This design was run with modified .lib files in place of the original ASAP7 PDK's. Gate delays, capacitances and power were changed (see the excerpt below), so these are not the results of the original ASAP7. The PDK's .lef, .gds and wire RC files are unchanged.

==> src/rtl/ofs_fim_pcie_ss_rx_hdr_extract.sv <==
// ---------------------------------------------------------------------------
// ofs_fim_pcie_ss_shims_pkg
//
// Per-packet tuser layout shared by the PCIe SS shims. hdr holds the PCIe SS
// header when hvalid is set; last_segment mirrors tlast on non-header beats.
// ---------------------------------------------------------------------------
package ofs_fim_pcie_ss_shims_pkg;
  localparam int SS_HDR_WIDTH = 256;

  typedef struct packed {
    logic                    dm_mode;
    logic                    last_segment;
    logic                    hvalid;
    logic [SS_HDR_WIDTH-1:0] hdr;
  } t_tuser_seg;
endpackage

// ---------------------------------------------------------------------------
// ofs_fim_pcie_ss_rx_hdr_extract
//
// Purpose : Consumes the aligned RX stream (at most one SOP per beat, always in
//           slot 0) whose SOP beat carries an in-band HDR_WIDTH-bit header in
//           the low bytes. The header moves to out tuser.hdr and the payload is
//           shifted down so payload byte 0 sits at tdata bit 0.
//
// Ports   :
//   clk     clock
//   rst_n   synchronous active-low reset
//   i_in    slave  side: aligned stream with in-band header
//   o_out   master side: byte-0 aligned payload, header in tuser
//
// Datapath: every output beat is {low H bytes of the current input beat,
//           upper B-H bytes of the previous input beat}. The upper part of
//           each accepted beat is kept in r_carry_*. When the last input beat
//           still has bytes above H, one extra TAIL beat flushes the carry.
// ---------------------------------------------------------------------------
module ofs_fim_pcie_ss_rx_hdr_extract
  import ofs_fim_pcie_ss_shims_pkg::*;
#(
  parameter int TDATA_WIDTH = 512,
  parameter int HDR_WIDTH   = 256,
  parameter int TUSER_WIDTH = $bits(t_tuser_seg)
) (
  input  logic                                   clk,
  input  logic                                   rst_n,
  ofs_fim_pcie_ss_rx_hdr_extract_if.slave        i_in,
  ofs_fim_pcie_ss_rx_hdr_extract_if.master       o_out
);

  localparam int B     = TDATA_WIDTH / 8;          // bytes per beat
  localparam int H     = HDR_WIDTH / 8;            // header bytes
  localparam int CW    = TDATA_WIDTH - HDR_WIDTH;  // carried data bits
  localparam int CKW   = B - H;                    // carried keep bits
  localparam int SEG_W = $bits(t_tuser_seg);

  typedef enum logic [1:0] {
    ST_IDLE = 2'd0,
    ST_BODY = 2'd1,
    ST_TAIL = 2'd2
  } t_state;

  // ---------------------------------------------------------------- state
  t_state                 r_state;
  logic [CW-1:0]          r_carry_data;
  logic [CKW-1:0]         r_carry_keep;
  logic                   r_hdr_pend;
  t_tuser_seg             r_hdr_tuser;

  // Registered output stage
  logic                   r_out_tvalid;
  logic [TDATA_WIDTH-1:0] r_out_tdata;
  logic [B-1:0]           r_out_tkeep;
  logic                   r_out_tlast;
  t_tuser_seg             r_out_tuser;

  // ---------------------------------------------------------------- wires
  logic                   w_advance;
  logic                   w_in_fire;
  logic                   w_sop;
  logic                   w_upper_keep_nz;
  logic                   w_body_last;
  t_tuser_seg             w_in_tuser;
  t_tuser_seg             w_sop_tuser;
  logic [HDR_WIDTH-1:0]   w_in_lo_data;
  logic [CW-1:0]          w_in_hi_data;
  logic [H-1:0]           w_in_lo_keep;
  logic [CKW-1:0]         w_in_hi_keep;

  // Non-header beats carry only the last_segment marker.
  function automatic t_tuser_seg f_cont_tuser(input logic last);
    t_tuser_seg t;
    t              = '0;
    t.last_segment = last;
    return t;
  endfunction

  // The output register may load whenever it is empty or being drained.
  assign w_advance   = !r_out_tvalid || o_out.tready;
  // TAIL owns the output slot for one beat, so no input is taken then.
  assign i_in.tready = w_advance && (r_state != ST_TAIL);
  assign w_in_fire   = i_in.tvalid && i_in.tready;

  assign w_in_tuser      = SEG_W'(i_in.tuser);
  assign w_sop           = w_in_tuser.hvalid;
  assign w_in_lo_data    = i_in.tdata[HDR_WIDTH-1:0];
  assign w_in_hi_data    = i_in.tdata[TDATA_WIDTH-1:HDR_WIDTH];
  assign w_in_lo_keep    = i_in.tkeep[H-1:0];
  assign w_in_hi_keep    = i_in.tkeep[B-1:H];
  assign w_upper_keep_nz = |w_in_hi_keep;
  // A last beat with bytes above H spills into a TAIL beat, so the merged
  // beat only closes the packet when the upper half is empty.
  assign w_body_last     = i_in.tlast && !w_upper_keep_nz;

  // Captured tuser with the header moved into the side-band field.
  always_comb begin
    w_sop_tuser        = w_in_tuser;
    w_sop_tuser.hdr    = w_in_lo_data;
    w_sop_tuser.hvalid = 1'b1;
  end

  // ---------------------------------------------------------------- FSM
  always_ff @(posedge clk) begin
    if (!rst_n) begin
      r_state      <= ST_IDLE;
      r_out_tvalid <= 1'b0;
      r_hdr_pend   <= 1'b0;
      r_carry_keep <= '0;
    end else if (w_advance) begin
      // Output slot is free this cycle; it stays empty unless a beat lands.
      r_out_tvalid <= 1'b0;

      unique case (r_state)
        ST_IDLE, ST_BODY: begin
          if (w_in_fire) begin
            if (w_sop) begin
              // New packet. An SOP seen in BODY abandons the open packet:
              // its carry is overwritten here and never emitted.
              r_hdr_tuser  <= w_sop_tuser;
              r_carry_data <= w_in_hi_data;
              r_carry_keep <= w_in_hi_keep;
              if (i_in.tlast) begin
                r_out_tvalid <= 1'b1;
                r_out_tdata  <= {{HDR_WIDTH{1'b0}}, w_in_hi_data};
                r_out_tkeep  <= {{H{1'b0}}, w_in_hi_keep};
                r_out_tlast  <= 1'b1;
                r_out_tuser  <= w_sop_tuser;
                r_hdr_pend   <= 1'b0;
                r_state      <= ST_IDLE;
              end else begin
                // Header is held until the first merged beat can go out.
                r_hdr_pend   <= 1'b1;
                r_state      <= ST_BODY;
              end
            end else if (r_state == ST_BODY) begin
              r_carry_data <= w_in_hi_data;
              r_carry_keep <= w_in_hi_keep;
              r_out_tvalid <= 1'b1;
              r_out_tdata  <= {w_in_lo_data, r_carry_data};
              r_out_tkeep  <= {w_in_lo_keep, r_carry_keep};
              r_out_tlast  <= w_body_last;
              r_out_tuser  <= r_hdr_pend ? r_hdr_tuser : f_cont_tuser(w_body_last);
              r_hdr_pend   <= 1'b0;
              if (!i_in.tlast) begin
                r_state <= ST_BODY;
              end else if (w_upper_keep_nz) begin
                r_state <= ST_TAIL;
              end else begin
                r_state <= ST_IDLE;
              end
            end
            // Non-SOP beat in IDLE: dropped without touching any state.
          end
        end

        ST_TAIL: begin
          r_out_tvalid <= 1'b1;
          r_out_tdata  <= {{HDR_WIDTH{1'b0}}, r_carry_data};
          r_out_tkeep  <= {{H{1'b0}}, r_carry_keep};
          r_out_tlast  <= 1'b1;
          r_out_tuser  <= f_cont_tuser(1'b1);
          r_state      <= ST_IDLE;
        end

        default: begin
          r_state <= ST_IDLE;
        end
      endcase
    end
  end

  // ---------------------------------------------------------------- outputs
  assign o_out.tvalid = r_out_tvalid;
  assign o_out.tdata  = r_out_tdata;
  assign o_out.tkeep  = r_out_tkeep;
  assign o_out.tlast  = r_out_tlast;
  assign o_out.tuser  = TUSER_WIDTH'(r_out_tuser);

  // ---------------------------------------------------------------- checks
  // Upstream contract: packets start with an SOP beat, and no SOP arrives
  // while a packet is open.
  a_sop_in_idle: assert property (@(posedge clk) disable iff (!rst_n)
    (w_in_fire && (r_state == ST_IDLE)) |-> w_sop);

  a_no_sop_in_body: assert property (@(posedge clk) disable iff (!rst_n)
    (w_in_fire && (r_state == ST_BODY)) |-> !w_sop);

  // Byte enables are a contiguous run starting at bit 0.
  a_keep_contig: assert property (@(posedge clk) disable iff (!rst_n)
    i_in.tvalid |-> ((i_in.tkeep & (i_in.tkeep + B'(1))) == '0));

endmodule

==> src/rtl/ofs_fim_pcie_ss_rx_hdr_extract_if.sv <==
// ---------------------------------------------------------------------------
// ofs_fim_pcie_ss_rx_hdr_extract_if
//
// Purpose : AXI-Stream style beat bus used on both sides of the RX header
//           extractor (aligned in-band stream in, side-band header stream out).
//
// Signals :
//   tvalid  beat valid (driven by master)
//   tready  beat accepted when tvalid && tready (driven by slave)
//   tdata   TDATA_WIDTH data bits
//   tkeep   TDATA_WIDTH/8 byte enables, contiguous from bit 0
//   tlast   end of packet
//   tuser   packed ofs_fim_pcie_ss_shims_pkg::t_tuser_seg
//
// Modports: master (drives the beat), slave (consumes the beat).
// ---------------------------------------------------------------------------
interface ofs_fim_pcie_ss_rx_hdr_extract_if #(
  parameter int TDATA_WIDTH = 512,
  // Default matches $bits(ofs_fim_pcie_ss_shims_pkg::t_tuser_seg); instantiators
  // should pass that expression explicitly.
  parameter int TUSER_WIDTH = 259
);
  logic                     tvalid;
  logic                     tready;
  logic [TDATA_WIDTH-1:0]   tdata;
  logic [TDATA_WIDTH/8-1:0] tkeep;
  logic                     tlast;
  logic [TUSER_WIDTH-1:0]   tuser;

  modport master (
    output tvalid,
    output tdata,
    output tkeep,
    output tlast,
    output tuser,
    input  tready
  );

  modport slave (
    input  tvalid,
    input  tdata,
    input  tkeep,
    input  tlast,
    input  tuser,
    output tready
  );
endinterface

==> src/flat_wrapper.sv <==
// flat-port wrapper written by rule: the top's interface ports become plain ports
module ofs_fim_pcie_ss_rx_hdr_extract_flat import ofs_fim_pcie_ss_shims_pkg::*;
#(
  parameter int TDATA_WIDTH = 512,
  parameter int HDR_WIDTH   = 256,
  parameter int TUSER_WIDTH = $bits(t_tuser_seg)
)
  (clk, rst_n, i_in_tvalid, i_in_tdata, i_in_tkeep, i_in_tlast, i_in_tuser, i_in_tready, o_out_tvalid, o_out_tdata, o_out_tkeep, o_out_tlast, o_out_tuser, o_out_tready);
  ofs_fim_pcie_ss_rx_hdr_extract_if #(.TDATA_WIDTH(TDATA_WIDTH), .TUSER_WIDTH(TUSER_WIDTH)) i_in_i ();
  ofs_fim_pcie_ss_rx_hdr_extract_if #(.TDATA_WIDTH(TDATA_WIDTH), .TUSER_WIDTH(TUSER_WIDTH)) o_out_i ();
  input  logic clk;
  input  logic rst_n;
  input wire logic [$bits(i_in_i.tvalid)-1:0] i_in_tvalid;
  input wire logic [$bits(i_in_i.tdata)-1:0] i_in_tdata;
  input wire logic [$bits(i_in_i.tkeep)-1:0] i_in_tkeep;
  input wire logic [$bits(i_in_i.tlast)-1:0] i_in_tlast;
  input wire logic [$bits(i_in_i.tuser)-1:0] i_in_tuser;
  output wire logic [$bits(i_in_i.tready)-1:0] i_in_tready;
  output wire logic [$bits(o_out_i.tvalid)-1:0] o_out_tvalid;
  output wire logic [$bits(o_out_i.tdata)-1:0] o_out_tdata;
  output wire logic [$bits(o_out_i.tkeep)-1:0] o_out_tkeep;
  output wire logic [$bits(o_out_i.tlast)-1:0] o_out_tlast;
  output wire logic [$bits(o_out_i.tuser)-1:0] o_out_tuser;
  input wire logic [$bits(o_out_i.tready)-1:0] o_out_tready;
  assign i_in_i.tvalid = i_in_tvalid;
  assign i_in_i.tdata = i_in_tdata;
  assign i_in_i.tkeep = i_in_tkeep;
  assign i_in_i.tlast = i_in_tlast;
  assign i_in_i.tuser = i_in_tuser;
  assign i_in_tready = i_in_i.tready;
  assign o_out_tvalid = o_out_i.tvalid;
  assign o_out_tdata = o_out_i.tdata;
  assign o_out_tkeep = o_out_i.tkeep;
  assign o_out_tlast = o_out_i.tlast;
  assign o_out_tuser = o_out_i.tuser;
  assign o_out_i.tready = o_out_tready;
  ofs_fim_pcie_ss_rx_hdr_extract #(.TDATA_WIDTH(TDATA_WIDTH), .HDR_WIDTH(HDR_WIDTH), .TUSER_WIDTH(TUSER_WIDTH)) u_core (.clk(clk), .rst_n(rst_n), .i_in(i_in_i), .o_out(o_out_i));
endmodule
==> config.mk <==
export PLATFORM = asap7
export DESIGN_NAME = ofs_fim_pcie_ss_rx_hdr_extract_flat
export DESIGN_NICKNAME = d
export VERILOG_FILES = /design/src/rtl/ofs_fim_pcie_ss_rx_hdr_extract.sv /design/src/rtl/ofs_fim_pcie_ss_rx_hdr_extract_if.sv /design/src/flat_wrapper.sv
export SDC_FILE = /design/constraint.sdc
export NUM_CORES = 1
export LEC_CHECK = 0
export ABC_CLOCK_PERIOD_IN_PS = 850
export BC_NLDM_LIB_FILES = /design/modified/asap7sc7p5t_AO_RVT_FF_nldm_211120.lib /design/modified/asap7sc7p5t_INVBUF_RVT_FF_nldm_220122.lib /design/modified/asap7sc7p5t_OA_RVT_FF_nldm_211120.lib /design/modified/asap7sc7p5t_SIMPLE_RVT_FF_nldm_211120.lib /design/modified/asap7sc7p5t_SEQ_RVT_FF_nldm_220123.lib
export BUFFER_PORTS_ARGS = -buffer_cell BUFx2_ASAP7_75t_R
export CORE_AREA = 1.5 1.5 55.3 55.5
export CORNER = BC
export DETAILED_ROUTE_END_ITERATION = 10
export DIE_AREA = 0 0 56.8 57
export PLACE_DENSITY = 0.49
export SETUP_SLACK_MARGIN = 5.0
export SLEW_MARGIN = 20
export SYNTH_ARGS = -nofsm -noshare
export SYNTH_HDL_FRONTEND = slang
export SYNTH_SLANG_ARGS = --single-unit
export TNS_END_PERCENT = 30
==> constraint.sdc <==
# times in ps, capacitances in fF
create_clock -name clk -period 850 [get_ports clk]
set_clock_uncertainty 15 [all_clocks]
set_input_delay 85 -clock clk [delete_from_list [all_inputs] [get_ports clk]]
set_output_delay 85 -clock clk [all_outputs]
set_load 1 [all_outputs]
==> asap7_excerpts/config.mk <==
# From asap7/config.mk (excerpt)
# A value set with ?= is a default, which the design's own settings replace.
export DONT_USE_CELLS          = *x1p*_ASAP7* *xp*_ASAP7*
export DONT_USE_CELLS          += SDF* ICG*
export MIN_ROUTING_LAYER       ?= M2
export MIN_CLK_ROUTING_LAYER   ?= M4
export MAX_ROUTING_LAYER       ?= M7
==> asap7_excerpts/tech.lef <==
# From asap7/lef/asap7_tech_1x_201209.lef (excerpt)
LAYER M1
  TYPE ROUTING ;
  DIRECTION VERTICAL ;
  PITCH 0.036 ;
  WIDTH 0.018 ;
END M1
LAYER M2
  TYPE ROUTING ;
  DIRECTION HORIZONTAL ;
  WIDTH 0.018 ;
  PITCH 0.045 0.036 ;
END M2
LAYER M3
  TYPE ROUTING ;
  DIRECTION VERTICAL ;
  PITCH 0.036 ;
  WIDTH 0.018 ;
END M3
LAYER M4
  TYPE ROUTING ;
  DIRECTION HORIZONTAL ;
  PITCH 0.048 ;
  WIDTH 0.024 ;
END M4
LAYER M5
  TYPE ROUTING ;
  DIRECTION VERTICAL ;
  PITCH 0.048 ;
  WIDTH 0.024 ;
END M5
LAYER M6
  TYPE ROUTING ;
  DIRECTION HORIZONTAL ;
  PITCH 0.064 ;
  WIDTH 0.032 ;
END M6
LAYER M7
  TYPE ROUTING ;
  DIRECTION VERTICAL ;
  PITCH 0.064 ;
  WIDTH 0.032 ;
  TYPE ROUTING ;
  DIRECTION VERTICAL ;
END M7
# From asap7/lef/asap7sc7p5t_28_R_1x_220121a.lef (excerpt)
SITE asap7sc7p5t
  CLASS CORE ;
  SIZE 0.054 BY 0.270 ;
END asap7sc7p5t
==> asap7_excerpts/setRC.tcl <==
# From asap7/setRC.tcl (excerpt)
# Resistance in kohm and capacitance in fF, per um of wire. Final timing uses extracted values instead.
set_layer_rc -layer M2 -resistance 4.62311E-02 -capacitance 1.84542E-01
set_layer_rc -layer M3 -resistance 3.63251E-02 -capacitance 1.53955E-01
set_layer_rc -layer M4 -resistance 2.03083E-02 -capacitance 1.89434E-01
set_layer_rc -layer M5 -resistance 1.93005E-02 -capacitance 1.71593E-01
set_layer_rc -layer M6 -resistance 1.18619E-02 -capacitance 1.76146E-01
set_layer_rc -layer M7 -resistance 1.25311E-02 -capacitance 1.47030E-01
set_wire_rc -signal -resistance 3.23151E-02 -capacitance 1.73323E-01
set_wire_rc -clock -resistance 5.13971E-02 -capacitance 1.44549E-01
==> asap7_excerpts/modified/cells.lib <==
/* modified .lib (not the original values) */
/* An excerpt, not the whole library; the values are the modified ones that the flow read. It holds,
   for a selection of cell families, the type with the most total area after synthesis (run 1). Some
   cells of the worst setup path after layout (run 1) are included. Delay tables are given for some
   arcs of that path, cut to the rows and columns near its slews and loads. Where several tables fit
   an arc's edges, the slowest sets its delay; tables that set no delay on this path are left out.
   The other tables are samples, cut to their first index points. All files have the units and
   conditions of the first. Everything else is left out. */
/* /design/modified/asap7sc7p5t_AO_RVT_FF_nldm_211120.lib (modified) */
library (asap7sc7p5t_AO_RVT_FF_nldm_211120) {
  delay_model : table_lookup;
  capacitive_load_unit (1,ff);
  leakage_power_unit : "1pW";
  time_unit : "1ps";
  voltage_unit : "1V";
  nom_voltage : 0.77;
  lu_table_template (delay_template_7x7_x1) {
    variable_1 : input_net_transition;
    variable_2 : total_output_net_capacitance;
  }
  power_lut_template (power_template_7x7_x1) {
    variable_1 : input_transition_time;
    variable_2 : total_output_net_capacitance;
  }
  cell (AO21x1_ASAP7_75t_R) {
    area : 0.08748;
    leakage_power () {
      value : 50.8494;
    }
    pin (Y) {
      direction : output;
      function : "(A1 * A2) + (B)";
      internal_power () {
        related_pin : "B";
        when : "(!A1 * !A2)";
        rise_power (power_template_7x7_x1) {
          index_1 ("5, 10, 20");
          index_2 ("0.72, 1.44, 2.88");
          values ( \
            "0.0772291, 0.0808623, 0.0840131", \
            "0.0735208, 0.0765105, 0.0797717", \
            "0.0713496, 0.0740596, 0.0775037" \
          );
        }
      }
    }
    pin (A1) {
      direction : input;
      capacitance : 0.663409;
    }
    pin (A2) {
      direction : input;
      capacitance : 0.678565;
    }
    pin (B) {
      direction : input;
      capacitance : 0.678875;
    }
  }
  cell (AOI21x1_ASAP7_75t_R) {
    area : 0.11664;
    pin (Y) {
      direction : output;
      function : "(!A1 * !B) + (!A2 * !B)";
      timing () {
        related_pin : "A2";
        timing_sense : negative_unate;
        timing_type : combinational;
        cell_rise (delay_template_7x7_x1) {
          index_1 ("160, 320");
          index_2 ("0.36, 0.72, 1.44");
          values ( \
            "22.0877, 24.5077, 29.0393", \
            "31.3221, 34.4239, 40.3221" \
          );
        }
      }
    }
    pin (A1) {
      direction : input;
      capacitance : 1.32658;
    }
    pin (A2) {
      direction : input;
      capacitance : 1.16605;
    }
    pin (B) {
      direction : input;
      capacitance : 1.32853;
    }
  }
  cell (AOI22x1_ASAP7_75t_R) {
    area : 0.1458;
    pin (Y) {
      direction : output;
      function : "(!A1 * !B1) + (!A1 * !B2) + (!A2 * !B1) + (!A2 * !B2)";
      timing () {
        related_pin : "A1";
        timing_sense : negative_unate;
        timing_type : combinational;
        when : "(A2 * !B1 * B2)";
        cell_fall (delay_template_7x7_x1) {
          index_1 ("10, 20");
          index_2 ("11.52, 23.04, 46.08");
          values ( \
            "31.0236, 55.5297, 104.564", \
            "33.1825, 57.7652, 106.706" \
          );
        }
      }
    }
    pin (A1) {
      direction : input;
      capacitance : 1.28283;
    }
    pin (A2) {
      direction : input;
      capacitance : 1.42841;
    }
    pin (B1) {
      direction : input;
      capacitance : 1.18041;
    }
    pin (B2) {
      direction : input;
      capacitance : 1.33596;
    }
  }
}
/* /design/modified/asap7sc7p5t_INVBUF_RVT_FF_nldm_220122.lib (modified) */
library (asap7sc7p5t_INVBUF_RVT_FF_nldm_211120) {
  lu_table_template (delay_template_7x7_x1) {
    variable_1 : input_net_transition;
    variable_2 : total_output_net_capacitance;
  }
  power_lut_template (power_template_7x7_x1) {
    variable_1 : input_transition_time;
    variable_2 : total_output_net_capacitance;
  }
  cell (BUFx2_ASAP7_75t_R) {
    area : 0.0729;
    leakage_power () {
      value : 56.5361;
    }
    pin (Y) {
      direction : output;
      function : "A";
    }
    pin (A) {
      direction : input;
      capacitance : 0.461634;
    }
  }
  cell (BUFx3_ASAP7_75t_R) {
    area : 0.08748;
    pin (Y) {
      direction : output;
      function : "A";
      timing () {
        related_pin : "A";
        timing_sense : positive_unate;
        timing_type : combinational;
        cell_fall (delay_template_7x7_x1) {
          index_1 ("80, 160, 320");
          index_2 ("11.52, 23.04, 46.08");
          values ( \
            "38.9517, 48.4235, 66.8981", \
            "48.8679, 58.3973, 76.7449", \
            "63.2374, 73.1461, 91.5235" \
          );
        }
      }
    }
    pin (A) {
      direction : input;
      capacitance : 0.55481;
    }
  }
  cell (INVx1_ASAP7_75t_R) {
    area : 0.04374;
    leakage_power () {
      value : 14.025;
    }
    pin (Y) {
      direction : output;
      function : "!A";
      timing () {
        related_pin : "A";
        timing_sense : negative_unate;
        timing_type : combinational;
        cell_rise (delay_template_7x7_x1) {
          index_1 ("40, 80");
          index_2 ("2.88, 5.76, 11.52");
          values ( \
            "36.2348, 51.7285, 77.5384", \
            "48.7751, 69.6336, 100.882" \
          );
        }
      }
      internal_power () {
        related_pin : "A";
        rise_power (power_template_7x7_x1) {
          index_1 ("5, 10");
          index_2 ("0.72, 1.44, 2.88");
          values ( \
            "0.151431, 0.15596, 0.159676", \
            "0.145802, 0.148527, 0.151286" \
          );
        }
      }
    }
    pin (A) {
      direction : input;
      capacitance : 0.533298;
    }
  }
}
/* /design/modified/asap7sc7p5t_OA_RVT_FF_nldm_211120.lib (modified) */
library (asap7sc7p5t_OA_RVT_FF_nldm_211120) {
  lu_table_template (delay_template_7x7_x1) {
    variable_1 : input_net_transition;
    variable_2 : total_output_net_capacitance;
  }
  cell (OA211x2_ASAP7_75t_R) {
    area : 0.11664;
    leakage_power () {
      value : 61.5272;
    }
    pin (Y) {
      direction : output;
      function : "(A1 * B * C) + (A2 * B * C)";
      timing () {
        related_pin : "A1";
        timing_sense : positive_unate;
        timing_type : combinational;
        cell_rise (delay_template_7x7_x1) {
          index_1 ("5, 10, 20");
          index_2 ("1.44, 2.88");
          values ( \
            "25.5539, 29.3614", \
            "27.4279, 31.1091", \
            "31.036, 34.8066" \
          );
        }
      }
    }
    pin (A1) {
      direction : input;
      capacitance : 0.551989;
    }
    pin (A2) {
      direction : input;
      capacitance : 0.581827;
    }
    pin (B) {
      direction : input;
      capacitance : 0.445757;
    }
    pin (C) {
      direction : input;
      capacitance : 0.456206;
    }
  }
}
/* /design/modified/asap7sc7p5t_SIMPLE_RVT_FF_nldm_211120.lib (modified) */
library (asap7sc7p5t_SIMPLE_RVT_FF_nldm_250407) {
  lu_table_template (delay_template_7x7) {
    variable_1 : input_net_transition;
    variable_2 : total_output_net_capacitance;
  }
  cell (AND2x2_ASAP7_75t_R) {
    area : 0.08748;
    pin (Y) {
      direction : output;
      function : "(A * B)";
      timing () {
        related_pin : "A";
        timing_sense : positive_unate;
        timing_type : combinational;
        cell_rise (delay_template_7x7) {
          index_1 ("40, 80");
          index_2 ("1.44, 2.88");
          values ( \
            "20.692, 23.3658", \
            "24.2163, 26.9766" \
          );
        }
      }
    }
    pin (A) {
      direction : input;
      capacitance : 0.548561;
    }
    pin (B) {
      direction : input;
      capacitance : 0.559701;
    }
  }
  cell (AND3x1_ASAP7_75t_R) {
    area : 0.08748;
    cell_leakage_power : 38.0446;
    leakage_power () {
      value : 38.0446;
    }
    pin (Y) {
      direction : output;
      function : "(A * B * C)";
    }
    pin (A) {
      direction : input;
      capacitance : 0.633722;
    }
    pin (B) {
      direction : input;
      capacitance : 0.594074;
    }
    pin (C) {
      direction : input;
      capacitance : 0.626054;
    }
  }
  cell (NAND2x1_ASAP7_75t_R) {
    area : 0.08748;
    cell_leakage_power : 44.5439;
    leakage_power () {
      value : 44.5439;
    }
    pin (Y) {
      direction : output;
      function : "(!A) + (!B)";
      timing () {
        related_pin : "A";
        timing_sense : negative_unate;
        timing_type : combinational;
        cell_rise (delay_template_7x7) {
          index_1 ("5, 10, 20");
          index_2 ("0.72, 1.44, 2.88");
          values ( \
            "11.0896, 13.9528, 19.5185", \
            "13.4334, 16.3137, 21.9173", \
            "17.5808, 21.008, 26.8325" \
          );
        }
      }
    }
    pin (A) {
      direction : input;
      capacitance : 0.949502;
    }
    pin (B) {
      direction : input;
      capacitance : 0.950884;
    }
  }
  cell (NOR2x1_ASAP7_75t_R) {
    area : 0.08748;
    cell_leakage_power : 26.6063;
    leakage_power () {
      value : 26.6063;
    }
    pin (Y) {
      direction : output;
      function : "(!A * !B)";
      timing () {
        related_pin : "A";
        timing_sense : negative_unate;
        timing_type : combinational;
        cell_rise (delay_template_7x7) {
          index_1 ("5, 10");
          index_2 ("0.72, 1.44, 2.88");
          values ( \
            "10.6399, 13.6022, 19.3961", \
            "12.551, 15.6079, 21.4308" \
          );
        }
      }
    }
    pin (A) {
      direction : input;
      capacitance : 0.904235;
    }
    pin (B) {
      direction : input;
      capacitance : 0.916478;
    }
  }
  cell (OR5x1_ASAP7_75t_R) {
    area : 0.11664;
    cell_leakage_power : 27.2258;
    leakage_power () {
      value : 27.2258;
    }
    pin (Y) {
      direction : output;
      function : "(A) + (B) + (C) + (D) + (E)";
      timing () {
        related_pin : "A";
        timing_sense : positive_unate;
        timing_type : combinational;
        cell_rise (delay_template_7x7) {
          index_1 ("5, 10, 20");
          index_2 ("0.72, 1.44");
          values ( \
            "16.9903, 20.0259", \
            "19.1432, 22.1784", \
            "22.7046, 25.7723" \
          );
        }
      }
    }
    pin (A) {
      direction : input;
      capacitance : 0.590034;
    }
    pin (B) {
      direction : input;
      capacitance : 0.543377;
    }
    pin (C) {
      direction : input;
      capacitance : 0.541293;
    }
    pin (D) {
      direction : input;
      capacitance : 0.541715;
    }
    pin (E) {
      direction : input;
      capacitance : 0.584115;
    }
  }
}
/* /design/modified/asap7sc7p5t_SEQ_RVT_FF_nldm_220123.lib (modified) */
library (asap7sc7p5t_SEQ_RVT_FF_nldm_220123) {
  lu_table_template (delay_template_7x7) {
    variable_1 : input_net_transition;
    variable_2 : total_output_net_capacitance;
  }
  power_lut_template (passive_power_template_7x1) {
    variable_1 : input_transition_time;
  }
  cell (DFFHQNx1_ASAP7_75t_R) {
    area : 0.2916;
    leakage_power () {
      value : 97.9537;
    }
    pin (QN) {
      direction : output;
      function : "IQN";
      timing () {
        related_pin : "CLK";
        timing_sense : non_unate;
        timing_type : rising_edge;
        cell_fall (delay_template_7x7) {
          index_1 ("5, 10, 20");
          index_2 ("2.88, 5.76");
          values ( \
            "69.83, 84.7148", \
            "72.3996, 87.2827", \
            "76.9522, 91.8402" \
          );
        }
      }
    }
    pin (CLK) {
      direction : input;
      capacitance : 0.485469;
      internal_power () {
        when : "(!D * !QN)";
        fall_power (passive_power_template_7x1) {
          index_1 ("5, 10");
          values ( \
            "0.576651, 0.571996" \
          );
        }
      }
    }
    pin (D) {
      direction : input;
      capacitance : 0.577855;
    }
    ff (IQN,IQNN) {
      clocked_on : "CLK";
      next_state : "!D";
    }
  }
}
# results with the modified .lib
# ---- Yosys cells after proc, flatten, opt, wreduce, memory -nomap -nowiden
# Index checks and enable logic that the tools add are counted.
dict set report totals {
  output_inout_bits 838
  input_bits 840
  ff_bits 1386
}
dict set report classes {
  eq_ne 6
  mux 40
  n_reduce_logical 16
}
# operator n
set op_table {}
lappend op_table {{2-to-1 mux 512 bit} 4}
lappend op_table {{2-to-1 mux 259 bit} 5}
lappend op_table {{case mux 512 bit (2 select lines)} 1}
lappend op_table {{case mux 259 bit (2 select lines)} 1}
lappend op_table {{2-to-1 mux 256 bit} 2}
lappend op_table {{2-to-1 mux 64 bit} 4}
lappend op_table {{case mux 64 bit (2 select lines)} 1}
lappend op_table {{2-to-1 mux 32 bit} 2}
lappend op_table {{OR reduction 32 bit} 1}
lappend op_table {{2-to-1 mux 1 bit} 12}
lappend op_table {{2-to-1 mux 2 bit} 6}
lappend op_table {{AND reduction 5 bit} 2}
lappend op_table {{AND reduction 6 bit} 1}
lappend op_table {{case mux 1 bit (2 select lines)} 2}
lappend op_table {{AND reduction 4 bit} 1}
lappend op_table {{nonzero test 2 bit} 2}
lappend op_table {{logical AND 1 bit} 3}
lappend op_table {{inequality test 3 x 2 -> 1 bit (second input constant)} 1}
lappend op_table {{inequality test 3 bit (second input constant)} 1}
lappend op_table {{AND reduction 3 bit} 1}
lappend op_table {{equality test 2 x 1 -> 1 bit (second input constant)} 1}
lappend op_table {{equality test 2 bit (second input constant)} 1}
lappend op_table {{logical NOT 1 bit} 2}
lappend op_table {{logical NOT 2 bit} 1}
lappend op_table {{4 further kinds} 4}

# ---- Logic depth before layout (Yosys ltp)
# Gate-level depths: netlist (run 1).
dict set report depth {
  depth_word 8
  mapped_depth 9
  ltp_nobuf 5
}

# ---- Worst setup path before layout (run 1)
# OpenSTA, ideal clock, no wires.
dict set report synth_path {
  path_kind {register to register}
  from {reg u_core.r_state[1]}
  to {reg u_core.r_out_tdata[100], in the netlist u_core.o_out.tdata[100]}
  path_slack_ps 544.1
  n_path_buf 3
  stages_incl_launch_ff 9
  required_time_ps 811.1
  arrival_ps 266.9
  period_less_slack_ps 305.9
  setup_ps 23.9
  path_cell_list {DFFHQNx1 INVx1 AND2x2 AO32x1 BUFx6f BUFx6f BUFx6f OA211x2 AOI21x1}
}
dict set report synth_between {
  elab_chain_cells 5
  elab_cells_between_ends 13
  classes_between {eq/ne: 6; mux: 1; reduce/logical: 6}
}
# item line
set synth_lines {}
lappend synth_lines {{start: declaration} ofs_fim_pcie_ss_rx_hdr_extract.sv:63} ;# t_state r_state;
lappend synth_lines {{start signal: assignment} ofs_fim_pcie_ss_rx_hdr_extract.sv:124} ;# r_state <= ST_IDLE;
lappend synth_lines {{start signal: assignment} ofs_fim_pcie_ss_rx_hdr_extract.sv:148} ;# r_state <= ST_IDLE;
lappend synth_lines {{start signal: assignment} ofs_fim_pcie_ss_rx_hdr_extract.sv:152} ;# r_state <= ST_BODY;
lappend synth_lines {{inequality test 2 bit} ofs_fim_pcie_ss_rx_hdr_extract.sv:100} ;# assign i_in.tready = w_advance && (r_state != ST_TAIL);
lappend synth_lines {{logical AND 1 bit} ofs_fim_pcie_ss_rx_hdr_extract.sv:100}
lappend synth_lines {{logical AND 1 bit} ofs_fim_pcie_ss_rx_hdr_extract.sv:101} ;# assign w_in_fire = i_in.tvalid && i_in.tready;
lappend synth_lines {{inequality test 2 x 1 -> 1 bit (no line)} n/a}
lappend synth_lines {{AND reduction 6 bit (no line)} n/a}
lappend synth_lines {{end signal: assignment} ofs_fim_pcie_ss_rx_hdr_extract.sv:143} ;# r_out_tdata <= {{HDR_WIDTH{1'b0}}, w_in_hi_data};
lappend synth_lines {{end signal: assignment} ofs_fim_pcie_ss_rx_hdr_extract.sv:158} ;# r_out_tdata <= {w_in_lo_data, r_carry_data};
lappend synth_lines {{end signal: assignment} ofs_fim_pcie_ss_rx_hdr_extract.sv:177} ;# r_out_tdata <= {{HDR_WIDTH{1'b0}}, r_carry_data};
lappend synth_lines {{end: declaration} ofs_fim_pcie_ss_rx_hdr_extract.sv:71} ;# logic [TDATA_WIDTH-1:0] r_out_tdata;
# Several ways; a longest one is shown, not always the timed one.
# A chain may end at the register's enable or synchronous reset.

# ---- Worst setup path in the final report (run 1)
dict set report layout_path {
  from {reg u_core.r_state[1]}
  to {reg u_core.r_out_tdata[205], in the netlist u_core.o_out.tdata[205]}
}
# Same word-level chain as after synthesis.

# ---- Use of the excerpt's cells after synthesis (run 1)
# cell_type n total_area_um2
set synth_cells_by_type {}
lappend synth_cells_by_type {DFFHQNx1 1386 404.158}
lappend synth_cells_by_type {AO21x1 828 72.433}
lappend synth_cells_by_type {INVx1 1102 48.201}
lappend synth_cells_by_type {NOR2x1 517 45.227}
lappend synth_cells_by_type {OA211x2 322 37.558}
lappend synth_cells_by_type {BUFx2 416 30.326}
lappend synth_cells_by_type {AOI21x1 257 29.976}
lappend synth_cells_by_type {NAND2x1 324 28.344}
lappend synth_cells_by_type {AND3x1 290 25.369}
lappend synth_cells_by_type {BUFx3 18 1.575}
lappend synth_cells_by_type {OR5x1 4 0.467}
lappend synth_cells_by_type {AND2x2 4 0.350}
lappend synth_cells_by_type {AOI22x1 1 0.146}
lappend synth_cells_by_type {{other types (16)} 580 72.011}
lappend synth_cells_by_type {total 6049 796.141}

# ---- Worst setup path after layout (run 1), arc by arc
# With extracted wires. A load is pins plus wire; the timer also models wire resistance, so a delay can differ from the table's value at that load.
dict set report layout_path_start {
  path_kind {register to register}
  launch_clk_at_ps 90.5
}
# cell_type arc edges input_wire_delay_ps input_transition_ps load_cap_fF arc_delay_ps out_arrival_ps
set layout_path_arcs {}
lappend layout_path_arcs {DFFHQNx1 {CLK to QN} {rise to fall} 0.0 11.9 5.01 83.8 174.4}
lappend layout_path_arcs {INVx1 {A to Y} {fall to rise} 0.8 61.5 5.15 57.2 232.4}
lappend layout_path_arcs {AND2x2 {A to Y} {rise to rise} 0.1 76.2 2.78 26.4 258.9}
lappend layout_path_arcs {AOI22x1 {A1 to Y} {rise to fall} 0.2 14.4 28.27 62.0 321.1}
lappend layout_path_arcs {BUFx3 {A to Y} {fall to fall} 8.5 156.9 30.68 55.3 384.9}
lappend layout_path_arcs {BUFx6f {A to Y} {fall to fall} 16.0 80.5 68.44 33.1 434.0}
lappend layout_path_arcs {AOI21x1 {A2 to Y} {fall to rise} 72.8 231.4 0.84 29.8 536.6}
dict set report layout_capture {
  arrival_ps 536.7
  required_time_ps 899.8
  path_slack_ps 363.1
}

# results with the modified .lib
==> PnR_summary.wiki, run 1 <==
{| class="wikitable"
! Metric !! Value
|-
| Final Max Slew Viols || 0
|-
| Largest family of logic cells by synthesized area || compound AO/OA/AOI/OAI gates
|-
| Combinational Power Share || approximately 28%
|-
| Slew of the pin with the lowest slew margin || approximately 280 ps
|-
| Maximum operating frequency || slightly above 2000 MHz
|-
| HPWL Detailed || 22,200 µm
|-
| Highest-count cells in the layout ignoring fill and taps || 3,059 x BUFx2_ASAP7_75t_R, 1,386 x DFFHQNx1_ASAP7_75t_R, 1,102 x INVx1_ASAP7_75t_R
|-
| GR Overflow Total || 0
|-
| Sw Pwr || 2.30 mW
|-
| Width of the chip || between 50 and 60 µm
|-
| Library cell occupying the most area in the post-synthesis netlist || DFFHQNx1_ASAP7_75t_R
|-
| Required time at the endpoint of the critical path || 900 ps
|-
| Accumulated negative setup slack || 0 ps
|-
| Warnings, synthesis || 1
|-
| Kind of launch point of the worst setup path || flip-flop
|-
| Maximum number of pins on one net before global-route repair || roughly 140
|-
| CTS HTree Levels || 3
|-
| M2 layer wirelength in the final routing || 11,900 µm
|-
| # placed instances || around 7,700
|-
| Post-synthesis register bit count || 1,386
|-
| R2r setup slk || around 360 ps
|-
| Global-route wire length before repair || between 40,000 and 50,000 µm
|-
| Final worst-path cycle share || between 50% and 60%
|-
| Detailed-routing iteration count for the pre-antenna-repair pass || 6
|-
| Number of global-route vias before repair || roughly 60,000
|-
| Total die area || ~3200 µm²
|-
| Number of input and output port buffers inserted || 1,421
|-
| Most common cell after layout, fill and taps aside || BUFx2_ASAP7_75t_R
|-
| Number of CTS-inserted buffers || between 90 and 100
|-
| Part of the total power dissipated in the clock network || between 20% and 30%
|-
| Final weighted congestion in routability-driven placement || roughly 0.59
|-
| Unrepaired setup endpoints after global routing || no
|-
| Internal power component || about 4.8 mW
|-
| Post-layout utilization of the core || around 37%
|-
| M4 Wirelength || slightly above 5000 µm
|-
| Part of the total power dissipated in sequential elements || between 40% and 50%
|-
| Total power per unit cell area || 6740 nW/µm²
|-
| Critical path endpoint category || flip-flop
|-
| Aggregate global-route resource usage || between 10 and 15%
|-
| Compound-Gate Fraction of Synth Area || between 20 and 30%
|-
| Master cell of the clock root buffer || BUFx16f_ASAP7_75t_R
|-
| Max Root-Sink Buffers || 4
|-
| M3 routed WL || about 13,000 µm
|-
| Post-synthesis average cell area || 0.132 µm²
|-
| Detail-routed net length per standard cell || ~3.3 µm
|-
| Number of failing hold endpoints at the final stage || 0
|-
| Total leakage power || between 300 and 400 nW
|-
| Fin crit period || 487 ps
|-
| Worst min-delay path class || in -> reg
|-
| DRC Markers || 0
|-
| Fraction of final layout cells sized beyond drive strength 1 || roughly 44%
|-
| Vias || roughly 70,000
|-
| Maximum fanout along the worst path || between 50 and 60
|-
| Area share of the largest cell type after synthesis || around 51%
|-
| Flip-flop cell with the highest count after synthesis || DFFHQNx1_ASAP7_75t_R
|-
| Crit path kind || reg -> reg
|-
| Post-Synthesis Net Count || 6,889
|-
| Switch share || around a third
|-
| Arrival time of data at the critical path endpoint || 537 ps
|-
| Simple-gate area share of the yosys netlist || between 10% and 20%
|-
| Area added between synthesis and finish || 33.1%
|-
| Top cells by area, synth || DFFHQNx1_ASAP7_75t_R 51%, AO21x1_ASAP7_75t_R 9.1%, INVx1_ASAP7_75t_R 6.1%
|-
| Headroom to the max-slew limit || about 11%
|-
| Antenna Violating Nets Remaining || 0
|-
| Count of placed standard cells in the final layout, fillers left out || ~9,500
|-
| Number of instances in the synthesized netlist || ~6,000
|-
| Number of antenna diodes || 0
|-
| Setup Buffers After CTS || 0
|-
| Adder and majority gate portion of the synthesized area || 0%
|-
| Result of the run || completed
|-
| Initial cell density of the core || between 20 and 30%
|-
| Count of nets after finishing || 9,655
|-
| Clock transition time at the flip-flop clock pins of the worst setup and hold paths || between 10 and 15 ps
|-
| Post-synthesis xor/xnor area fraction || 0%
|-
| Library cells used by synthesis || 29
|-
| Average vias per placed instance || ~7
|-
| Async set-or-reset flop fraction in the synthesized netlist || 0%
|-
| Max cap viols || 0
|-
| Mapped cell area || approximately 800 µm²
|-
| Violation count after the first detailed-routing iteration || around 1,700
|-
| TritonCTS clock tree || built
|-
| Rows || 199
|-
| Later-pin clock latency in the skew report || roughly 96 ps
|-
| Post-Route WL || roughly 32,000 µm
|-
| Peak ir drop on the vdd network || 2.75 mV
|-
| Core footprint || between 2000 and 3000 µm²
|-
| Total I/O pin count || around 1,700
|-
| Total setup violations reported at the end of the flow || 0
|-
| Sink count of the clock tree || ~1,400
|-
| Cells resized by post-CTS repair || 0
|-
| Portion of the post-synthesis area used by sequential elements || approximately 51%
|-
| Vertical die dimension || 57 µm
|}
[registers in the layout (all words and copies together) (netlist names)]
register and cells:
u_core.r_hdr_tuser 258, u_core.o_out.tuser 259, u_core.o_out.tdata 512, u_core.r_state 2
u_core.r_hdr_pend 1, u_core.o_out.tvalid 1, u_core.r_carry_keep 32, u_core.o_out.tlast 1
u_core.r_carry_data 256, u_core.o_out.tkeep 64
[stage by stage]
step | setup slack (ps) | hold WS [ps] | power [mW] | instance area [µm²]
3_3_place_gp | 328 | 41.3 | 4.89 | 888
4_1_cts | 356 | -24.4 | 7.19 | 1050
2_1_floorplan | 544 | 40.0 | 4.12 | 796
6_report | 363 | 9.12 | 7.14 | 1060
5_1_grt | 347 | 0.243 | 7.41 | 1060
3_5_place_dp | 328 | 41.5 | 4.89 | 888
[cell families (layout without fill, tap and decap cells)]
kind of cell    count (synthesis)  after routing
compound gates               1946           1946
buf+inv                      1569           4403
flops                        1386           1386
simple gates                 1148           1148
[layer usage]
layer | vias up | track usage, %
M2 | 36800 | 25.1
M4 | 1006 | 7.41
M7 | - | 0
M1 | 25300 | -
M5 | 18 | 3.65
M3 | 5010 | 19.0
M6 | 8 | 0
[area by class of cell]
| cell class | instances | area (µm²) |
|---|---|---|
| tap | 599 | 17.5 |
| multi-input combinational | 3094 | 307 |
| fill | 14300 | 1830 |
| clock inverter | 58 | 6.24 |
| inverter | 1103 | 48.3 |
| sequential | 1386 | 404 |
| timing repair buffer | 3134 | 233 |
| clock buffer | 108 | 42.8 |
[repair_timing]
| item | 4_1_cts | 5_1_grt |
|---|---|---|
| hold buffers | 1568 | 70 |
| endpoints found under the setup margin | 0 | 0 |
| hold endpoints to repair | 1304 | 63 |
[power by group through the flow]
stage               registers (mW)  clock network, mW  logic (mW)
floorplan                     3.06                  0        1.06
global placement              3.10                  0        1.79
detailed placement            3.10                  0        1.79
CTS                           3.05               2.12        2.03
global route                  3.07               2.19        2.15
finish                        3.04               2.09        2.01
[final timing paths]
| kind | startpoint | endpoint | depth (start not counted) |
|---|---|---|---|
| max reg2reg | u_core.r_state[1]$_SDFFE_PN0P_ | u_core.o_out.tdata[205]$_DFFE_PP_ | 6 |
| min | i_in_tkeep[31] | u_core.o_out.tkeep[63]$_SDFFCE_PP0P_ | 3 |
| min reg2reg | u_core.o_out.tdata[105]$_DFFE_PP_ | u_core.o_out.tdata[105]$_DFFE_PP_ | 1 |
| max | u_core.r_state[1]$_SDFFE_PN0P_ | u_core.o_out.tdata[205]$_DFFE_PP_ | 6 |
[critical path, cell delays in order, from the launching register on]
cell                  delay, ps
DFFHQNx1_ASAP7_75t_R         84
INVx1_ASAP7_75t_R            57
AND2x2_ASAP7_75t_R           26
AOI22x1_ASAP7_75t_R          62
BUFx3_ASAP7_75t_R            55
BUFx6f_ASAP7_75t_R           33
AOI21x1_ASAP7_75t_R          30
[cell usage after synthesis (all sizes together) (257+ instances only)]
master and count:
AOI21 257, NOR2 517, AO21 838, AO221 259
NAND2 324, DFFHQN 1386, OA211 322, INV 1103
BUF 466, OA21 262, AND3 290
No activity file was read; power rests on OpenSTA's default activity.
==> run 2, diff against run 1 <==
- ABC_CLOCK_PERIOD_IN_PS: 850 -> 465
- clock period: 850 -> 465 ps (I/O delays scaled with it)
# results with the modified .lib
==> run 2 against run 1 <==
Against the previous run: final cell count grew 17%; critical endpoint is now u_core.o_out.tdata[107]$_DFFE_PP_; hold slack lost 4.4 ps; wire length grew 2.2%; combinational power grew 98%; count of clock-buffer cells in the layout grew 6; non-clock buffer count grew 1581.
==> PnR_summary.wiki, run 2 (synthesis results as in run 1) <==
{| class="wikitable"
! Metric !! Value
|-
| Result of the run || completed (unchanged)
|-
| DRC Markers || 0 (unchanged)
|-
| Arrival time of data at the critical path endpoint || 495 ps (was 537 ps)
|-
| Detail-routed net length per standard cell || 2.91 µm (was 3.33 µm)
|-
| Final Max Slew Viols || 0 (unchanged)
|-
| Post-Route WL || 32,200 µm (was 31,500 µm)
|-
| Antenna Violating Nets Remaining || 0 (unchanged)
|-
| Number of global-route vias before repair || 60,200 (was 60,400)
|-
| Peak ir drop on the vdd network || 6.56 mV (was 2.75 mV)
|-
| Rows || 199 (unchanged)
|-
| Fraction of final layout cells sized beyond drive strength 1 || 52.4% (was 44.0%)
|-
| Maximum operating frequency || 2260 MHz (was 2050 MHz)
|-
| Maximum fanout along the worst path || 62 (was 56)
|-
| Average vias per placed instance || 6.83 (was 7.19)
|-
| GR Overflow Total || 0 (unchanged)
|-
| Worst min-delay path class || in -> reg (unchanged)
|-
| Final weighted congestion in routability-driven placement || 0.590 (was 0.594)
|-
| Critical path endpoint category || flip-flop (unchanged)
|-
| Global-route wire length before repair || 41,900 µm (was 42,800 µm)
|-
| Number of failing hold endpoints at the final stage || 0 (unchanged)
|-
| Violation count after the first detailed-routing iteration || 1,802 (was 1,666)
|-
| Total setup violations reported at the end of the flow || 0 (unchanged)
|-
| Total leakage power || 440 nW (was 392 nW)
|-
| Width of the chip || 56.8 µm (unchanged)
|-
| Core footprint || 2890 µm² (unchanged)
|-
| Aggregate global-route resource usage || 10.8% (was 11.1%)
|-
| Initial cell density of the core || 27.5% (unchanged)
|-
| Worst-path cell with the longest stage delay || DFFHQNx1_ASAP7_75t_R (unchanged)
|-
| Detailed-routing iteration count for the pre-antenna-repair pass || 5 (was 6)
|-
| Total die area || 3240 µm² (unchanged)
|-
| Final worst-path cycle share || 95.3% (was 57.3%)
|-
| Max cap viols || 0 (unchanged)
|-
| Max FFs per register || 512 (unchanged)
|-
| Number of antenna diodes || 0 (unchanged)
|-
| Total power per unit cell area || 11,300 nW/µm² (was 6740 nW/µm²)
|-
| Accumulated negative setup slack || 0 ps (unchanged)
|-
| Count of nets after finishing || 11,200 (was 9,655)
|-
| Max Root-Sink Buffers || 4 (unchanged)
|-
| Area added between synthesis and finish || 47.8% (was 33.1%)
|-
| Combined buffer and inverter count along the critical path || 2 (was 3)
|-
| Vias || 75,500 (was 68,200)
|-
| Overall power || 13.3 mW (was 7.14 mW)
|-
| Required time at the endpoint of the critical path || 516 ps (was 900 ps)
|-
| Unrepaired setup endpoints after global routing || no (unchanged)
|-
| CTS HTree Levels || 3 (unchanged)
|-
| Clock transition time at the flip-flop clock pins of the worst setup and hold paths || 17 ps (was 13 ps)
|-
| Dominant delay contributor by cell family on the critical path || compound AO/OA/AOI/OAI gates (was buffers and inverters)
|-
| Fin crit period || 443 ps (was 487 ps)
|-
| Later-pin clock latency in the skew report || 94 ps (was 96 ps)
|-
| Number of CTS-inserted buffers || 94 (was 96)
|-
| Maximum number of pins on one net before global-route repair || 91 (was 142)
|-
| Highest-count cells in the layout ignoring fill and taps || 4,539 x BUFx2_ASAP7_75t_R, 1,386 x DFFHQNx1_ASAP7_75t_R, 1,102 x INVx1_ASAP7_75t_R (was 3,059 x BUFx2_ASAP7_75t_R, 1,386 x DFFHQNx1_ASAP7_75t_R, 1,102 x INVx1_ASAP7_75t_R)
|-
| Cells along the critical path || INVx1 > AND2x2 > AO32x2 > BUFx6f > OA211x2 > AOI21x1 (was INVx1 > AND2x2 > AOI22x1 > BUFx3 > BUFx6f > AOI21x1)
|-
| Crit path kind || reg -> reg (unchanged)
|-
| Cells resized by post-CTS repair || 0 (unchanged)
|-
| Kind of launch point of the worst setup path || flip-flop (unchanged)
|-
| Number of input and output port buffers inserted || 1,421 (unchanged)
|-
| Largest stage delay on the critical path || 86 ps (was 84 ps)
|-
| TritonCTS clock tree || built (unchanged)
|-
| Master cell of the clock root buffer || BUFx16f_ASAP7_75t_R (unchanged)
|-
| Total I/O pin count || 1,678 (unchanged)
|-
| Most common cell after layout, fill and taps aside || BUFx2_ASAP7_75t_R (unchanged)
|-
| HPWL Detailed || 23,100 µm (was 22,200 µm)
|-
| Headroom to the max-slew limit || 30.1% (was 11.0%)
|-
| Slew of the pin with the lowest slew margin || 224 ps (was 285 ps)
|-
| Sink count of the clock tree || 1,386 (unchanged)
|-
| Vertical die dimension || 57 µm (unchanged)
|}
## run 2: cell count changes in the layout (fill, tap and decap cells not counted), moves of 3 or more
cell | previous run | this run
INVx6_ASAP7_75t_R | 5 | 2
INVx2_ASAP7_75t_R | 21 | 10
BUFx2_ASAP7_75t_R | 3059 | 4539
BUFx16f_ASAP7_75t_R | 17 | 9
BUFx4_ASAP7_75t_R | 10 | 18
BUFx3_ASAP7_75t_R | 37 | 106
INVx5_ASAP7_75t_R | 5 | 11
BUFx6f_ASAP7_75t_R | 29 | 70
## run 2: through the flow
stage | setup WS [ps] | util, % | instances | hold slack [ps] | instance area, µm²
finish | 21.6 | 40.7 | 11100 | 4.68 | 1180
global route | 4.48 | 40.7 | 11100 | -1.55 | 1180
CTS | 49.6 | 36.9 | 9535 | -65.0 | 1070
detailed placement | 56.4 | 31.2 | 7779 | 41.6 | 900
global placement | 60.1 | 31.2 | 7779 | 41.4 | 900
floorplan | 159 | - | 6049 | 30.0 | 796
## run 2: path summary, 6_finish.rpt
kind	startpoint	cells past startpoint	slack [ps]	end
min reg2reg	u_core.o_out.tdata[82]$_DFFE_PP_	1	42	u_core.o_out.tdata[82]$_DFFE_PP_
min	i_in_tdata[140]	7	5	u_core.o_out.tdata[396]$_SDFFCE_PP0P_
max reg2reg	u_core.r_state[1]$_SDFFE_PN0P_	6	22	u_core.o_out.tdata[107]$_DFFE_PP_
max	u_core.r_state[1]$_SDFFE_PN0P_	6	22	u_core.o_out.tdata[107]$_DFFE_PP_
## run 2: cell type report
cell class	count	area, µm²
Sequential cell	1386	404
Clock inverter	52	6.31
Timing Repair Buffer	4715	350
Clock buffer	114	42.8
Fill cell	13800	1710
Tap cell	599	17.5
Multi-Input combinational cell	3094	307
Inverter	1103	48.3
## run 2: report_power, final
part | internal (mW) | switching [mW] | leakage, nW | total [mW]
logic | 1.91 | 2.06 | 271 | 3.98
registers | 5.01 | 0.551 | 138 | 5.56
clock network | 2.11 | 1.69 | 30.2 | 3.80
total | 9.04 | 4.30 | 440 | 13.3
## run 2: per-layer routing
metal | part of all wire, % | global-route usage, % | routed length, µm | vias up
M7 | 0 | 0 | 0 | -
M6 | 0.016 | 0 | 5 | 8
M5 | 4.9 | 3.44 | 1570 | 20
M4 | 16 | 7.38 | 5250 | 1101
M3 | 42 | 18.6 | 13600 | 5544
M2 | 37 | 24.3 | 11800 | 40400
M1 | - | - | - | 28400
## run 2: what timing repair did
| item | 4_1_cts | 5_1_grt |
|---|---|---|
| hold buffers | 1590 | 1528 |
| setup buffers | 0 | 0 |
| hold endpoints to repair | 1386 | 1273 |
| endpoints found under the setup margin | 0 | 1 |
## run 2: worst reg2reg max path: cells and delay by family, from the launching register on
family / cells / stage delay (ps)
AOI/OAI and AO/OA: 3 / 186
buffers and inverters: 2 / 101
DFF: 1 / 86
and+or+nand+nor: 1 / 34
==> run 3, diff against run 2 <==
- CELL_PAD_IN_SITES_DETAIL_PLACEMENT: default -> 0
- CELL_PAD_IN_SITES_GLOBAL_PLACEMENT: default -> 1
- CORE_AREA: 1.5 1.5 55.3 55.5 -> default
- CORE_ASPECT_RATIO: default -> 1.75
- CORE_MARGIN: default -> 1.5
- CORE_UTILIZATION: default -> 26
- DIE_AREA: 0 0 56.8 57 -> default
- PLACE_DENSITY: 0.49 -> 0.56
# results with the modified .lib
==> run 3 against run 2 <==
Against the previous run: first-iteration DRC count is 2.7% lower; via count down 3.1%; worst setup slack improved by 32 ps; combinational power fell by 3%; global-route usage decreased by 1.1 points; core utilization fell by 2.6 points; sequential share of layout area grew 0.42 points; wire length decreased by 6.9%; count of clock-buffer cells in the layout down 25.
==> PnR_summary.wiki, run 3 (synthesis results as in run 1) <==
{| class="wikitable"
! Metric !! Value
|-
| Crit path kind || reg -> reg (unchanged)
|-
| Number of failing hold endpoints at the final stage || 0 (unchanged)
|-
| Maximum fanout along the worst path || 35 (was 62)
|-
| Highest-count cells in the layout ignoring fill and taps || 4,365 x BUFx2_ASAP7_75t_R, 1,386 x DFFHQNx1_ASAP7_75t_R, 1,102 x INVx1_ASAP7_75t_R (was 4,539 x BUFx2_ASAP7_75t_R, 1,386 x DFFHQNx1_ASAP7_75t_R, 1,102 x INVx1_ASAP7_75t_R)
|-
| Result of the run || completed (unchanged)
|-
| Number of antenna diodes || 0 (unchanged)
|-
| Later-pin clock latency in the skew report || 90 ps (was 94 ps)
|-
| Headroom to the max-slew limit || 47.8% (was 30.1%)
|-
| Fraction of final layout cells sized beyond drive strength 1 || 51.6% (was 52.4%)
|-
| Initial cell density of the core || 26.1% (was 27.5%)
|-
| Cells along the critical path || INVx1 > AND2x2 > AO32x2 > BUFx6f > BUFx3 > OA211x2 > AOI21x1 (was INVx1 > AND2x2 > AO32x2 > BUFx6f > OA211x2 > AOI21x1)
|-
| Antenna Violating Nets Remaining || 0 (unchanged)
|-
| HPWL Detailed || 21,500 µm (was 23,100 µm)
|-
| Final Max Slew Viols || 0 (unchanged)
|-
| Vertical die dimension || 76.2 µm (was 57 µm)
|-
| Slack of the critical path || 54.1 ps (was 21.6 ps)
|-
| Fin crit period || 411 ps (was 443 ps)
|-
| Clock transition time at the flip-flop clock pins of the worst setup and hold paths || 13 ps (was 17 ps)
|-
| Max FFs per register || 512 (unchanged)
|-
| GR Overflow Total || 0 (unchanged)
|-
| Required time at the endpoint of the critical path || 512 ps (was 516 ps)
|-
| Vias || 73,200 (was 75,500)
|-
| TritonCTS clock tree || built (unchanged)
|-
| Largest stage delay on the critical path || 87 ps (was 86 ps)
|-
| Pre-CTS worst setup slack || 63.6 ps (was 56.4 ps)
|-
| Total leakage power || 433 nW (was 440 nW)
|-
| Max cap viols || 0 (unchanged)
|-
| Sink count of the clock tree || 1,386 (unchanged)
|-
| Worst min-delay path class || in -> reg (unchanged)
|-
| Count of nets after finishing || 11,100 (was 11,200)
|-
| Total setup violations reported at the end of the flow || 0 (unchanged)
|-
| Fill cells || 14,700 (was 13,800)
|-
| Post-Route WL || 30,000 µm (was 32,200 µm)
|-
| Master cell of the clock root buffer || BUFx16f_ASAP7_75t_R (unchanged)
|-
| Arrival time of data at the critical path endpoint || 458 ps (was 495 ps)
|-
| Total power per unit cell area || 11,100 nW/µm² (was 11,300 nW/µm²)
|-
| Detailed-routing iteration count for the pre-antenna-repair pass || 6 (was 5)
|-
| Maximum operating frequency || 2430 MHz (was 2260 MHz)
|-
| Width of the chip || 44.8 µm (was 56.8 µm)
|-
| Total die area || 3420 µm² (was 3240 µm²)
|-
| Final std cell area, no fill || 1160 µm² (was 1180 µm²)
|-
| Area added between synthesis and finish || 46.0% (was 47.8%)
|-
| CTS HTree Levels || 3 (unchanged)
|-
| Core footprint || 3050 µm² (was 2890 µm²)
|-
| Accumulated negative setup slack || 0 ps (unchanged)
|-
| Kind of launch point of the worst setup path || flip-flop (unchanged)
|-
| Final weighted congestion in routability-driven placement || 0.586 (was 0.590)
|-
| Dpl cell area || 904 µm² (was 900 µm²)
|-
| Final worst-path cycle share || 88.4% (was 95.3%)
|-
| Setup Buffers After CTS || 0 (unchanged)
|-
| Critical path endpoint category || flip-flop (unchanged)
|-
| DRC Markers || 0 (unchanged)
|-
| Rows || 270 (was 199)
|-
| Post-layout utilization of the core || 38.2% (was 40.7%)
|-
| Number of CTS-inserted buffers || 81 (was 94)
|-
| Aggregate global-route resource usage || 9.68% (was 10.8%)
|-
| M4 Wirelength || 4130 µm (was 5250 µm)
|-
| Violation count after the first detailed-routing iteration || 1,753 (was 1,802)
|-
| M3 routed WL || 13,400 µm (was 13,600 µm)
|-
| Worst-path cell with the longest stage delay || DFFHQNx1_ASAP7_75t_R (unchanged)
|-
| Average vias per placed instance || 6.68 (was 6.83)
|-
| Number of input and output port buffers inserted || 1,421 (unchanged)
|-
| M2 layer wirelength in the final routing || 11,000 µm (was 11,800 µm)
|-
| Max Root-Sink Buffers || 3 (was 4)
|-
| Most common cell after layout, fill and taps aside || BUFx2_ASAP7_75t_R (unchanged)
|-
| Cells resized by post-CTS repair || 0 (unchanged)
|-
| Maximum number of pins on one net before global-route repair || 81 (was 91)
|-
| Slew of the pin with the lowest slew margin || 167 ps (was 224 ps)
|-
| Unrepaired setup endpoints after global routing || no (unchanged)
|-
| Number of global-route vias before repair || 60,600 (was 60,200)
|-
| Detail-routed net length per standard cell || 2.74 µm (was 2.91 µm)
|-
| Peak ir drop on the vdd network || 6.25 mV (was 6.56 mV)
|-
| Global-route wire length before repair || 40,300 µm (was 41,900 µm)
|-
| Total I/O pin count || 1,678 (unchanged)
|}
run 3: cell types whose count changed in the layout (fill, tap and decap cells not counted), moves of 6 or more:
cell | before | now
BUFx16f_ASAP7_75t_R | 9 | 1
BUFx2_ASAP7_75t_R | 4539 | 4365
BUFx24_ASAP7_75t_R | 87 | 80
BUFx4_ASAP7_75t_R | 18 | 8
BUFx6f_ASAP7_75t_R | 70 | 76
run 3: worst max-delay path: cells and delay by family, from the launching register on:
family / cells / cell delay [ps]
buf+inv: 3 / 111
compound gates: 3 / 120
flops: 1 / 87
simple gates: 1 / 33
run 3: final cells by class:
type	count	area [µm²]	area share [%]
Sequential cell	1386	404	34.8
Timing Repair Buffer	4549	339	29.1
Clock inverter	62	8.18	0.703
Clock buffer	89	36.1	3.11
Tap cell	676	19.7	1.70
Multi-Input combinational cell	3094	307	26.4
Inverter	1103	48.3	4.15
run 3: timing repair:
action	in CTS	in global routing
hold buffers	1605	1339
endpoints found under the hold margin	1386	1139
endpoints found under the setup margin	0	0
run 3: metrics by stage:
step / std cells / hold slack [ps] / total power [mW]
floorplan: 6049 / 30.0 / 7.53
finish: 11000 / 8.45 / 12.9
global placement: 7864 / 41.3 / 8.87
global route: 11000 / -0.228 / 13.4
CTS: 9620 / -65.6 / 12.8
detailed placement: 7864 / 41.6 / 8.88
run 3: final timing paths:
path	cells past startpoint	startpoint	slack (ps)	to
worst max register to register	7	u_core.r_state[1]$_SDFFE_PN0P_	54	u_core.o_out.tdata[251]$_DFFE_PP_
worst min-delay path	6	i_in_tdata[194]	8	u_core.r_hdr_tuser[194]$_DFFE_PP_
worst min register to register	1	u_core.o_out.tdata[105]$_DFFE_PP_	42	u_core.o_out.tdata[105]$_DFFE_PP_
worst max-delay path	7	u_core.r_state[1]$_SDFFE_PN0P_	54	u_core.o_out.tdata[251]$_DFFE_PP_
run 3: per-layer routing:
metal  global-route usage (%)  vias to the layer above  part of all wire (%)
M2                       21.1                    39300                    37
M5                       2.88                       18                   4.7
M6                          0                        8                0.0067
M1                          -                    28100                     -
M7                          0                        -                 0.027
M4                       5.22                      816                    14
M3                       18.4                     4931                    45
run 3: power by group:
part	leakage, nW	switching, mW	internal, mW
Sequential	138	0.541	5.01
Clock	26.6	1.69	1.84
Combinational	268	1.96	1.89
